### config.mk
export PLATFORM = ihp-sg13g2
export DESIGN_NAME = hpdcache_cmo_sched
export DESIGN_NICKNAME = d
export VERILOG_FILES = /design/src/rtl/hpdcache_cmo_sched_pkg.sv /design/src/rtl/hpdcache_cmo_sched_rrarb.sv /design/src/rtl/hpdcache_cmo_sched.sv
export SDC_FILE = /design/constraint.sdc
export NUM_CORES = 1
export LEC_CHECK = 0
export ABC_AREA = 0
export BUFFER_PORTS_ARGS = -buffer_cell sg13g2_buf_4
export CAP_MARGIN = 25
export CELL_PAD_IN_SITES_DETAIL_PLACEMENT = 2
export CELL_PAD_IN_SITES_GLOBAL_PLACEMENT = 2
export CORE_MARGIN = 20
export CORE_UTILIZATION = 35
export CTS_BUF_LIST = sg13g2_buf_16
export DETAILED_ROUTE_END_ITERATION = 10
export PLACE_DENSITY_LB_ADDON = 0.08
export SLEW_MARGIN = 40
export SYNTH_ARGS = -nofsm -noshare
export SYNTH_HDL_FRONTEND = slang
export SYNTH_SLANG_ARGS = --single-unit
### constraint.sdc
create_clock -name clk_i -period 1.6 [get_ports clk_i]
set_input_delay 0.32 -clock clk_i [delete_from_list [all_inputs] [get_ports clk_i]]
set_output_delay 0.32 -clock clk_i [all_outputs]
set_load 0.01 [all_outputs]
### src/rtl/hpdcache_cmo_sched_pkg.sv
`default_nettype none
// +----------------------------------------------------------------------+
// | hpdcache_cmo_sched_pkg: CMO operation encoding and scheduler states   |
// | rev 1.0                                                               |
// +----------------------------------------------------------------------+
package hpdcache_cmo_sched_pkg;

  typedef struct packed {
    logic is_fence;
    logic is_inval_by_nline;
    logic is_inval_all;
    logic is_flush_by_nline;
    logic is_flush_all;
  } hpdcache_cmoh_op_t;

  typedef enum logic [1:0] {
    IDLE  = 2'd0,
    ISSUE = 2'd1,
    WAIT  = 2'd2,
    DONE  = 2'd3
  } hpdcache_cmo_sched_fsm_t;

  // A well-formed CMO selects exactly one operation kind.
  function automatic logic cmo_op_is_valid(input hpdcache_cmoh_op_t op);
    return $onehot(op);
  endfunction

endpackage
`default_nettype wire

### src/rtl/hpdcache_cmo_sched_rrarb.sv
`default_nettype none
// +----------------------------------------------------------------------+
// | hpdcache_rrarb: one-hot round-robin arbiter, pointer moves past owner |
// | rev 1.0                                                               |
// +----------------------------------------------------------------------+
module hpdcache_rrarb #(
  parameter int unsigned N = 2
) (
  input  logic         clk_i,
  input  logic         rst_i,
  input  logic [N-1:0] req_i,
  output logic [N-1:0] gnt_o,
  input  logic         update_i,
  input  logic [N-1:0] owner_i
);

  logic [N-1:0] r_rr;
  logic [N-1:0] w_rr_next;

  always_ff @(posedge clk_i) begin
    if (rst_i) begin
      r_rr <= N'(1);
    end else if (update_i) begin
      r_rr <= w_rr_next;
    end
  end

  always_comb begin
    w_rr_next = '0;
    for (int i = 0; i < N; i++) begin
      w_rr_next[(i + 1) % N] = owner_i[i];
    end
  end

  // First requester at or after the pointer position, searched circularly.
  always_comb begin
    logic w_found;
    gnt_o   = '0;
    w_found = 1'b0;
    for (int off = 0; off < N; off++) begin
      for (int i = 0; i < N; i++) begin
        if (!w_found && r_rr[i] && req_i[(i + off) % N]) begin
          gnt_o[(i + off) % N] = 1'b1;
          w_found              = 1'b1;
        end
      end
    end
  end

endmodule
`default_nettype wire

### src/rtl/hpdcache_cmo_sched.sv
`default_nettype none
// +----------------------------------------------------------------------+
// | hpdcache_cmo_sched: round-robin scheduler of CMOs onto the handler    |
// | rev 1.0                                                               |
// +----------------------------------------------------------------------+
module hpdcache_cmo_sched
  import hpdcache_cmo_sched_pkg::*;
#(
  parameter int unsigned NREQ = 2,
  parameter type hpdcache_req_addr_t = logic,
  parameter type hpdcache_req_data_t = logic,
  parameter type hpdcache_req_tid_t  = logic
) (
  input  logic               clk_i,
  input  logic               rst_i,
  input  logic [NREQ-1:0]    req_valid_i,
  output logic [NREQ-1:0]    req_ready_o,
  input  hpdcache_cmoh_op_t  req_op_i    [NREQ],
  input  hpdcache_req_addr_t req_addr_i  [NREQ],
  input  hpdcache_req_data_t req_wdata_i [NREQ],
  input  hpdcache_req_tid_t  req_tid_i   [NREQ],
  output logic [NREQ-1:0]    rsp_valid_o,
  output logic               rsp_error_o,
  output hpdcache_req_tid_t  rsp_tid_o,
  output logic               cmoh_req_valid_o,
  input  logic               cmoh_req_ready_i,
  output hpdcache_cmoh_op_t  cmoh_req_op_o,
  output hpdcache_req_addr_t cmoh_req_addr_o,
  output hpdcache_req_data_t cmoh_req_wdata_o,
  input  logic               cmoh_req_wait_i,
  output logic               busy_o,
  output logic               wait_o
);

  hpdcache_cmo_sched_fsm_t r_state, w_state_d;
  logic [NREQ-1:0]         r_owner;
  hpdcache_cmoh_op_t       r_op;
  hpdcache_req_addr_t      r_addr;
  hpdcache_req_data_t      r_wdata;
  hpdcache_req_tid_t       r_tid;
  logic                    r_err;

  logic [NREQ-1:0]         w_gnt;
  logic                    w_accept;
  hpdcache_cmoh_op_t       w_sel_op;
  hpdcache_req_addr_t      w_sel_addr;
  hpdcache_req_data_t      w_sel_wdata;
  hpdcache_req_tid_t       w_sel_tid;

  hpdcache_rrarb #(.N(NREQ)) u_rrarb (
    .clk_i    (clk_i),
    .rst_i    (rst_i),
    .req_i    (req_valid_i),
    .gnt_o    (w_gnt),
    .update_i (r_state == DONE),
    .owner_i  (r_owner)
  );

  assign w_accept = (r_state == IDLE) && (|req_valid_i);

  always_comb begin
    w_sel_op    = '0;
    w_sel_addr  = '0;
    w_sel_wdata = '0;
    w_sel_tid   = '0;
    for (int i = 0; i < NREQ; i++) begin
      if (w_gnt[i]) begin
        w_sel_op    = req_op_i[i];
        w_sel_addr  = req_addr_i[i];
        w_sel_wdata = req_wdata_i[i];
        w_sel_tid   = req_tid_i[i];
      end
    end
  end

  always_ff @(posedge clk_i) begin
    if (rst_i) begin
      r_state <= IDLE;
      r_owner <= '0;
      r_op    <= '0;
      r_addr  <= '0;
      r_wdata <= '0;
      r_tid   <= '0;
      r_err   <= 1'b0;
    end else begin
      r_state <= w_state_d;
      if (w_accept) begin
        r_owner <= w_gnt;
        r_op    <= w_sel_op;
        r_addr  <= w_sel_addr;
        r_wdata <= w_sel_wdata;
        r_tid   <= w_sel_tid;
        r_err   <= !cmo_op_is_valid(w_sel_op);
      end else if (r_state == DONE) begin
        r_err   <= 1'b0;
      end
    end
  end

  // Malformed ops skip the handler and go straight to the response.
  always_comb begin
    w_state_d = r_state;
    case (r_state)
      IDLE:  if (w_accept) w_state_d = cmo_op_is_valid(w_sel_op) ? ISSUE : DONE;
      ISSUE: if (cmoh_req_ready_i) w_state_d = WAIT;
      WAIT:  if (cmoh_req_ready_i) w_state_d = DONE;
      DONE:  w_state_d = IDLE;
      default: w_state_d = IDLE;
    endcase
  end

  always_comb begin
    req_ready_o      = (r_state == IDLE) ? w_gnt : '0;
    rsp_valid_o      = (r_state == DONE) ? r_owner : '0;
    rsp_error_o      = (r_state == DONE) && r_err;
    rsp_tid_o        = (r_state == DONE) ? r_tid : '0;
    cmoh_req_valid_o = (r_state == ISSUE);
    cmoh_req_op_o    = r_op;
    cmoh_req_addr_o  = r_addr;
    cmoh_req_wdata_o = r_wdata;
    busy_o           = (r_state != IDLE);
    wait_o           = (r_state == WAIT) && cmoh_req_wait_i;
  end

`ifndef HPDCACHE_ASSERT_OFF
  a_ready_onehot0: assert property (@(posedge clk_i) disable iff (rst_i)
    $onehot0(req_ready_o));
  a_rsp_onehot0: assert property (@(posedge clk_i) disable iff (rst_i)
    $onehot0(rsp_valid_o));
  a_cmoh_valid_issue: assert property (@(posedge clk_i) disable iff (rst_i)
    cmoh_req_valid_o |-> (r_state == ISSUE));
  a_cmoh_stable: assert property (@(posedge clk_i) disable iff (rst_i)
    cmoh_req_valid_o && !cmoh_req_ready_i |=>
      $stable(cmoh_req_op_o) && $stable(cmoh_req_addr_o) && $stable(cmoh_req_wdata_o));
  for (genvar g = 0; g < NREQ; g++) begin : g_req_hold
    a_valid_hold: assert property (@(posedge clk_i) disable iff (rst_i)
      req_valid_i[g] && !req_ready_o[g] |=> req_valid_i[g]);
  end
`endif

endmodule
`default_nettype wire

==> results of run 1 <==
[registers in the layout, indices dropped and copies added, names as in the netlist]
name and cells:
cmoh_req_op_o 5, cmoh_req_wdata_o 1, r_tid 1, r_state 2, r_err 1, u_rrarb.r_rr 2
r_owner 2, cmoh_req_addr_o 1
[layout make-up]
cell class	count	area [um2]	area share, %
Multi-Input combinational cell	108	1090	38.5
Sequential cell	15	735	26.1
Timing Repair Buffer	49	628	22.3
Clock buffer	5	227	8.05
Tie cell	15	109	3.86
Inverter	5	29.0	1.03
Clock inverter	1	5.44	0.193
[cells by family (layout without fill, tap and decap cells)]
family,count (synthesis),in the layout,synth area share [%]
other,1,15,0.353
buffers and inverters,13,60,11.2
AO/OA/AOI/OAI,46,46,23.7
AND/OR/NAND/NOR,61,61,28.1
multiplexers,1,1,0.882
flip-flops,15,15,35.7
[worst max-delay path, cell delays in order, from the launching register on]
cell and delay, ps:
dfrbpq_1 240, buf_2 160, inv_1 130, a21oi_1 220, buf_4 170
[through the flow]
step / util (%) / instance area, um2 / setup slack, ps / cells
floorplan: - / 2160 / 450 / 151
global placement: 47.2 / 2590 / 248 / 192
detailed placement: 47.2 / 2590 / 137 / 192
CTS: 51.4 / 2820 / 193 / 198
global route: 51.4 / 2820 / 101 / 198
finish: 51.4 / 2820 / 236 / 198
[cells in the final DEF, fill, tap and decap left out]
master / n
nand2_1: 18
tiehi: 15
a221oi_1: 4
inv_1: 5
dfrbpq_1: 15
mux2_1: 1
buf_16: 5
nand3_1: 1
buf_2: 2
a22oi_1: 4
a21oi_1: 19
o21ai_1: 8
and3_2: 1
or2_1: 1
nand4_1: 1
a21oi_2: 1
buf_4: 37
nor2_1: 7
nor2b_1: 3
inv_2: 1
a21o_1: 10
nand3b_1: 15
and4_1: 2
and2_1: 8
buf_1: 10
nand2b_1: 4
[cells in the mapped netlist, types with 4 or more instances]
master and n:
nand2b_1 4, a22oi_1 4, buf_8 4, a21o_1 10
nand2_1 18, and2_1 8, nand3b_1 15, inv_1 4
a221oi_1 4, nor2_1 7, a21oi_1 19, o21ai_1 8
dfrbpq_1 15
[power by group through the flow]
stage	Combinational, mW	Sequential (mW)	Clock (mW)
floorplan	0.317	0.678	0
global placement	0.481	0.682	0
detailed placement	0.499	0.687	0
CTS	0.507	0.685	0.599
global route	0.551	0.695	0.617
finish	0.495	0.684	0.595
[path summary, 6_finish.rpt]
path | cells after the start | end | slack, ps
setup reg to reg | 7 | r_err$_SDFFE_PP0P_ | 310
hold / removal | 2 | r_tid$_SDFFE_PP0P_ | 300
setup / recovery | 4 | req_ready_o[0] | 240
hold reg to reg | 2 | r_tid$_SDFFE_PP0P_ | 300
[per-layer routing]
layer / share of wire [%] / GRT usage, %
Metal5: 0 / 0
Metal4: 1.2 / 0
Metal3: 41 / 8.41
Metal2: 58 / 15.1
==> metrics.csv, run 1 <==
metric,value,unit
status,"finished, final reports clean",
relative slew slack,88.3,%
Worst Clk Skew,0.940,ps
Initial Utilization,37.5,%
full die area,13600,um2
Worst-Margin Slew,292,ps
CTS Hold Bufs,0,
clock-pin slew on the worst setup and hold paths,20,ps
I/O Pins,38,
pwr dens,630,nW/um2
share of layout cells above drive strength 1,23.7,%
# diodes,0,
postcts setup bufs,0,
pin count of the biggest net entering global routing,9,
first-pass GRT wire length,8560,um
detailed router's first-iteration violation count,42,
Post-DP HPWL,4390,um
MaxCap Viol Count,0,
syn_area_per_cell,15.0,um2
Congestion Overflow GR,0,
Synth top area share,35.7,%
Fin. Hold Viols,0,
worst hold slack,297,ps
internal power,1.34,mW
routed wl Metal3,2190,um
FP Rows,19,
Metal2 wire length,3090,um
RR Startpoint,u_rrarb.r_rr[0]$_SDFFE_PP1P_,
Tightest Hold Check Type,register to register,
post_cts resized,0,
synth unique cells,26,
Die Wd,117,um
final wirelength,5350,um
Critical Path End Type,output pin,
Fill cells,365,
Final setup viols,0,
Clock Tree Root,buf_16,
clock insertion delay at the later pin of the skew report,130,ps
Synth warnings,1,
Post-route DRC,0,
Mapped Area,2060,um2
max-fanout violation count,0,
Inserted Clock Buffers,5,
Wirelength per Cell,27.0,um
vias per cell,5.72,
VDD IR max,4.62,mV
Leak,182,nW
switching power share of the total,24.7,%
Final min period,1360,ps
layout net count,221,
Tap Cells,0,
number of global-route vias before repair,1249,
die height,117,um
Worst Setup SP,u_rrarb.r_rr[0]$_SDFFE_PP1P_,
core area,5480,um2
maximum fanout along the worst path,8,
critical path type,register to output pin,
Metal4 wire len,66,um
Pre-antenna DRT Iters,4,
post-synthesis sequential area ratio,35.7,%
synth-to-layout area growth,36.9,%
Mapped Cells,137,
total power,1.77,mW
RSZ-0062 raised after global routing,no,
setup TNS,0,ps
Switch Pwr,439,uW
Clk network pwr share,33.6,%
port buffer count,37,
CP Launch Type,register,
sequential fraction of design power,38.6,%
fin crit share,85.3,%
hold wc startpoint,r_tid$_SDFFE_PP0P_,
GP Congestion,0.514,
Peak Freq,733,MHz
critical path data required time,1280,ps
Gate power share,27.9,%
gr usage total,5.66,%
TritonCTS Sinks,15,
Synth area leader,dfrbpq_1,
CTS tree,built,
CTS H-tree lvls,2,
crit path DAT,1040,ps
Slew Limit Fails,0,
vias,1133,
largest cells by area after synthesis,"dfrbpq_1 (36%), nand3b_1 (9.3%), a21oi_1 (8.4%), nand2_1 (6.3%), a21o_1 (6.2%)",
Clock Tree Buf Depth,2,
Final ANT Viol Nets,0,
Main synth FF type,dfrbpq_1,
initial antenna violation count,0,
Yosys reg bits,15,
(Power assumes the default switching activity.)
==> run 2: changes to the inputs <==
==> constraint.sdc (replaced) <==
create_clock -name clk_i -period 1.6 [get_ports clk_i]
set_input_delay 0.32 -clock clk_i [delete_from_list [all_inputs] [get_ports clk_i]]
set_output_delay 0.32 -clock clk_i [all_outputs]
set_load 0.1 [all_outputs]
==> run 2 against run 1 <==
  * Setup slack better by 35 ps
  * Design area about the same
  * Register-to-register slack better by 30 ps
  * Fmax up 2.7%
  * Critical path type is now input pin to register
  * Highest routed layer unchanged
==> metrics.csv, run 2 (same netlist as run 1, synthesis figures left out) <==
metric,value,unit,change
status,"finished, final reports clean",,
Tap Cells,0,,unchanged
RSZ-0062 raised after global routing,no,,
postcts setup bufs,0,,unchanged
Critical Path End Type,register,,
Metal2 wire length,3110,um,+0.55%
CTS tree,built,,
final wirelength,5230,um,-2.2%
CP Launch Type,input pin,,
gr usage total,5.54,%,-0.12 points
crit path DAT,1340,ps,+300 ps
Post-route DRC,0,,unchanged
critical path data required time,1610,ps,+330 ps
Inserted Clock Buffers,5,,unchanged
maximum fanout along the worst path,8,,unchanged
area of the multi-input gates,1090,um2,+0.50%
Metal4 wire len,41,um,-38%
Slew Limit Fails,0,,unchanged
FP Rows,19,,unchanged
layout net count,221,,unchanged
Die Wd,117,um,unchanged
most frequent cells in the layout,"buf_4 (37), nand2_1 (18), a21oi_1 (18)",,
Post-DP HPWL,4280,um,-2.6%
"Cell Area, Placed",2590,um2,about the same
Tightest Hold Check Type,register to register,,
Final ANT Viol Nets,0,,unchanged
Peak Freq,752,MHz,+2.7%
post_cts resized,0,,unchanged
# diodes,0,,unchanged
Wirelength per Cell,26.4,um,-2.2%
max FFs per register,5,,unchanged
R2R Setup Slk,340,ps,+30 ps
vias per cell,5.79,,+1.2%
Pre-antenna DRT Iters,4,,unchanged
Fin. Hold Viols,0,,unchanged
Clock Tree Buf Depth,2,,unchanged
full die area,13600,um2,unchanged
"most common cell after layout, fill and taps aside",buf_4,,
number of global-route vias before repair,1294,,+3.6%
MaxCap Viol Count,0,,unchanged
Final min period,1330,ps,-35.3 ps
pwr dens,736,nW/um2,+17%
core area,5480,um2,unchanged
Congestion Overflow GR,0,,unchanged
Initial Utilization,37.5,%,unchanged
relative slew slack,88.6,%,+0.21 points
VDD IR max,13.5,mV,+190%
clock-pin slew on the worst setup and hold paths,20,ps,about the same
Worst-Margin Slew,287,ps,-5.36 ps
vias,1147,,+1.2%
critical path type,input pin to register,,
CTS Hold Bufs,0,,unchanged
Seq. cell area,735,um2,unchanged
Leak,181,nW,-0.44%
max-fanout violation count,0,,unchanged
Clock Tree Root,buf_16,,
first-pass GRT wire length,8490,um,-0.84%
setup TNS,0,ps,unchanged
fin crit share,83.1,%,-2.2 points
share of layout cells above drive strength 1,23.2,%,-0.51 points
Worst Clk Skew,0.971,ps,+0.0312 ps
initial antenna violation count,0,,unchanged
Final setup viols,0,,unchanged
TritonCTS Sinks,15,,unchanged
GP Congestion,0.500,,-2.8%
Fill cells,370,,+1.4%
pin count of the biggest net entering global routing,9,,unchanged
synth-to-layout area growth,37.0,%,about the same
post-route cell area,2820,um2,about the same
die height,117,um,unchanged
port buffer count,37,,unchanged
worst hold slack,297,ps,-0.518 ps
clock insertion delay at the later pin of the skew report,130,ps,about the same
I/O Pins,38,,unchanged
routed wl Metal3,2080,um,-5.1%
detailed router's first-iteration violation count,61,,+45%
CTS H-tree lvls,2,,unchanged
## run 2: cell types whose count changed in the layout (fill, tap and decap cells not counted)
| cell | previous run | this run |
|---|---|---|
| buf_1 | 10 | 12 |
| buf_2 | 2 | 0 |
| a21oi_1 | 19 | 18 |
| a21oi_2 | 1 | 2 |
## run 2: worst max-delay path, stage by stage
cell and delay, ps:
buf_4 80, buf_1 160, nor2b_1 140, a22oi_1 60, o21ai_1 260, nand3_1 140, nand3b_1 90, o21ai_1 80
## run 2: per-stage QoR
stage / cells / utilization [%] / worst slack (ps) / power, mW
after floorplan: 151 / - / 225 / 1.29
after global placement: 192 / 47.2 / 233 / 1.46
after detailed placement: 192 / 47.2 / 168 / 1.48
after CTS: 198 / 51.4 / 274 / 2.10
after global routing: 198 / 51.4 / 190 / 2.16
final: 198 / 51.4 / 271 / 2.07
## run 2: final timing paths
check	start	to	depth (start not counted)
setup / recovery	req_valid_i[1]	r_err$_SDFFE_PP0P_	8
hold / removal	cmoh_req_wdata_o$_SDFFE_PP0P_	cmoh_req_wdata_o$_SDFFE_PP0P_	2
setup reg to reg	u_rrarb.r_rr[0]$_SDFFE_PP1P_	r_err$_SDFFE_PP0P_	7
hold reg to reg	cmoh_req_wdata_o$_SDFFE_PP0P_	cmoh_req_wdata_o$_SDFFE_PP0P_	2
## run 2: final cells by class
class                      count  share of cell area (%)
inverter                       5                    1.03
multi-input combinational    108                    38.7
timing repair buffer          49                    22.1
sequential                    15                    26.1
clock inverter                 1                   0.193
clock buffer                   5                    8.04
tie                           15                    3.86
## run 2: layer usage
layer	vias to the layer above	track usage, %	share of wire (%)
Metal2	533	15.8	59
Metal5	-	0	0
Metal3	5	7.48	40
Metal4	0	0	0.78
Metal1	609	-	-
## run 2: report_power, final
group / switching (mW) / total, mW / internal, mW
clock network: 0.143 / 0.599 / 0.456
logic: 0.540 / 0.791 / 0.251
registers: 0.0494 / 0.685 / 0.636
total: 0.732 / 2.07 / 1.34
==> run 3: changes to the inputs <==
--- a/config.mk
+++ b/config.mk
@@ -5,13 +5,13 @@
 export SDC_FILE = /design/constraint.sdc
 export NUM_CORES = 1
 export LEC_CHECK = 0
-export ABC_AREA = 0
+export ABC_AREA = 1
 export BUFFER_PORTS_ARGS = -buffer_cell sg13g2_buf_4
 export CAP_MARGIN = 25
 export CELL_PAD_IN_SITES_DETAIL_PLACEMENT = 2
 export CELL_PAD_IN_SITES_GLOBAL_PLACEMENT = 2
 export CORE_MARGIN = 20
-export CORE_UTILIZATION = 35
+export CORE_UTILIZATION = 29
 export CTS_BUF_LIST = sg13g2_buf_16
 export DETAILED_ROUTE_END_ITERATION = 10
 export PLACE_DENSITY_LB_ADDON = 0.08
==> constraint.sdc (replaced) <==
create_clock -name clk_i -period 1.25 [get_ports clk_i]
set_input_delay 0.25 -clock clk_i [delete_from_list [all_inputs] [get_ports clk_i]]
set_output_delay 0.25 -clock clk_i [all_outputs]
set_load 0.1 [all_outputs]
==> run 3 against run 2 <==
  * The flow now finishes with violations (setup timing)
  * Flip-flop and latch count unchanged
  * Synthesized cell count shrank 9.5%
  * Sequential share of layout area decreased by 0.46 points
  * Non-clock buffer count up 25
  * Critical path depth increased by 4
  * Sequential power increased by 31%
  * Via count grew 0.44%
  * Clock power grew 30%
  * Setup slack got worse by 370 ps
==> metrics.csv, run 3 <==
metric,value,unit,change
status,"complete, but fails checks",,
violated checks,setup timing,,
Tightest Hold Check Type,input pin to register,,
Fin. Hold Viols,0,,unchanged
critical path type,register to register,,
Leak,174,nW,-4.0%
initial antenna violation count,0,,unchanged
Main synth FF type,dfrbpq_1,,
Final min period,1350,ps,
# diodes,0,,unchanged
Clock Tree Buf Depth,2,,unchanged
Yosys reg bits,15,,unchanged
Synth area leader,dfrbpq_1,,
I/O Pins,38,,unchanged
synth cell count leaders,"nand2_1 (25), inv_1 (16), dfrbpq_1 (15), a21oi_1 (14), nor2_1 (12)",,
R2R Setup Slk,-100,ps,-440 ps
CP Launch Type,register,,
Post-DP HPWL,4010,um,-6.2%
Worst-Margin Slew,229,ps,-57.8 ps
Final setup viols,5,,+5
Metal3 Use GR,7.82,%,+0.34 points
post-synthesis sequential area ratio,44.5,%,+8.8 points
Fill cells,357,,-3.5%
CTS H-tree lvls,2,,unchanged
share of layout cells above drive strength 1,36.6,%,+13 points
pwr dens,1030,nW/um2,+40%
Metal2 usage,14.6,%,-1.2 points
first-pass GRT wire length,7870,um,-7.3%
Final ANT Viol Nets,0,,unchanged
Slew Limit Fails,0,,unchanged
RR Endpoint,r_state[1]$_SDFFE_PP0P_,,
FP Rows,19,,unchanged
Switch Pwr,1.14,mW,+55%
die height,115,um,-1.0%
Seq. cell area,737,um2,+0.25%
final worst setup slack,-95.1,ps,-366 ps
final wirelength,6000,um,+15%
synth-to-layout area growth,74.3,%,
GP Congestion,0.527,,+5.4%
Post-route DRC,0,,unchanged
sequential fraction of design power,30.4,%,-2.6 points
max-fanout violation count,0,,unchanged
Tap Cells,0,,unchanged
fin crit share,108,%,
Die Wd,115,um,-1.0%
area of the multi-input gates,862,um2,-21%
relative slew slack,90.9,%,+2.3 points
crit path to,r_state[1]$_SDFFE_PP0P_,,
number of global-route vias before repair,1136,,-12%
vias,1152,,+0.44%
Worst Setup SP,u_rrarb.r_rr[1]$_SDFFE_PP0P_,,
CTS tree,built,,
Initial Utilization,30.7,%,-6.8 points
maximum fanout along the worst path,5,,-3
MaxCap Viol Count,0,,unchanged
critical path data required time,1250,ps,-360 ps
share of the core filled with cells in the final layout,53.5,%,+2.1 points
VDD IR max,6.24,mV,-54%
RSZ-0062 raised after global routing,yes,,
Wirelength per Cell,27.8,um,+5.3%
largest cells by area after synthesis,"dfrbpq_1 (45%), nand2_1 (11%), a21oi_1 (7.7%), inv_1 (5.3%), nor2_1 (5.3%)",,
max FFs per register,5,,unchanged
Critical Path End Type,register,,
TritonCTS Sinks,15,,unchanged
Gate power share,43.2,%,+5.1 points
Synth warnings,1,,unchanged
syn_area_per_cell,13.3,um2,-11%
Inserted Clock Buffers,5,,unchanged
pin count of the biggest net entering global routing,9,,unchanged
detailed router's first-iteration violation count,42,,-31%
Synth top area share,44.5,%,+8.8 points
switching power share of the total,38.5,%,+3.2 points
Pre-antenna DRT Iters,4,,unchanged
port buffer count,37,,unchanged
top-count cell post-synth,nand2_1,,
Clk network pwr share,26.3,%,-2.6 points
full die area,13300,um2,-2.1%
global route hottest layer,Metal2,,
hold depth,2,,unchanged
layout net count,239,,+8.1%
Worst Clk Skew,3.00,ps,+2.03 ps
clock insertion delay at the later pin of the skew report,130,ps,about the same
Mapped Cells,124,,-9.5%
Congestion Overflow GR,0,,unchanged
most frequent cells in the layout,"buf_4 (35), buf_1 (30), nand2_1 (19), inv_1 (15), tiehi (15)",,
"most common cell after layout, fill and taps aside",buf_4,,
clock-pin slew on the worst setup and hold paths,20,ps,about the same
setup TNS,-376,ps,-376 ps
core area,5380,um2,-1.9%
crit path DAT,1350,ps,about the same
RR Startpoint,u_rrarb.r_rr[1]$_SDFFE_PP0P_,,
FF-to-FF path depth,12,,+5
vias per cell,5.33,,-7.9%
synth unique cells,22,,-15%
gr usage total,5.38,%,-0.16 points
Mapped Area,1650,um2,-20%
Metal4 Use GR,0,%,unchanged
Peak Freq,743,MHz,
internal power,1.82,mW,+35%
Clock Tree Root,buf_16,,
run 3: cell count changes in the layout (fill, tap and decap cells not counted), sizes merged, moves of 5 or more:
cell / before / now
buf: 54 / 79
and2: 8 / 0
inv: 6 / 18
nand2: 18 / 28
nand3b: 15 / 0
a21o: 10 / 1
nand3: 1 / 6
nor2: 7 / 15
run 3: routing by layer:
| layer | routed length, um | up-vias |
|---|---|---|
| Metal1 | - | 587 |
| Metal4 | 69 | 0 |
| Metal2 | 3520 | 549 |
| Metal3 | 2420 | 16 |
| Metal5 | 0 | - |
run 3: cell type report:
type	instances	share of cell area, %
clock buffers	5	7.88
clock inverters	1	0.189
inverters	17	3.53
multi-input cells	89	29.9
flip-flops and latches	15	25.6
tie cells	15	3.78
repair buffers	74	29.1
run 3: critical path, cell delays in order, from the launching register on:
cell and delay, ps:
dfrbpq_1 220, nor2_2 80, nor2_2 80, nand2_2 110
nor2b_2 90, nor2_2 70, nand2_1 50, nand3_1 150
nand2_1 90, nand2_2 80, nand3_1 70, nand2_2 60
a21oi_2 70
run 3: worst min path at each step:
stage                                        from                 endpoint  slack (ps)
after floorplan           r_owner[1]$_SDFFE_PP0P_  r_owner[1]$_SDFFE_PP0P_         280
after global placement    r_owner[1]$_SDFFE_PP0P_  r_owner[1]$_SDFFE_PP0P_         290
after detailed placement  r_owner[1]$_SDFFE_PP0P_  r_owner[1]$_SDFFE_PP0P_         300
after CTS                                   rst_i  r_state[1]$_SDFFE_PP0P_         270
after global routing                        rst_i  r_state[1]$_SDFFE_PP0P_         270
final                                       rst_i  r_state[1]$_SDFFE_PP0P_         270
run 3: kinds of logic after synthesis:
family / share of synthesized area, %
other: 0.440
XOR/XNOR: 0.879
buffers and inverters: 6.59
flip-flops: 44.5
AO/OA/AOI/OAI: 18.5
AND/OR/NAND/NOR: 29.1
run 3: power by group through the flow:
| stage | Clock (mW) | Combinational, mW | Sequential, mW |
|---|---|---|---|
| global placement | 0 | 1.11 | 0.893 |
| floorplan | 0 | 0.550 | 1.12 |
| CTS | 0.779 | 1.19 | 0.896 |
| detailed placement | 0 | 1.14 | 0.897 |
| finish | 0.778 | 1.28 | 0.899 |
| global route | 0.810 | 1.36 | 0.911 |
run 3: stage by stage:
step	power (mW)	hold slack [ps]	std cells	worst slack (ps)	instance area [um2]
2_1_floorplan	1.67	279	138	21.4	1770
3_3_place_gp	2.00	289	189	-44.7	2410
3_5_place_dp	2.04	299	189	-121	2410
4_1_cts	2.86	267	200	-25.7	2720
5_1_grt	3.08	273	216	-204	2880
6_report	2.95	271	216	-95.1	2880
run 3: timing repair:
item / in CTS / in global routing
pin swaps: 5 / 14
gates cloned: 0 / 0
setup endpoints to repair: 4 / 6
setup buffers: 5 / 17
hold buffers: 0 / 0
gates resized for setup: 11 / 12
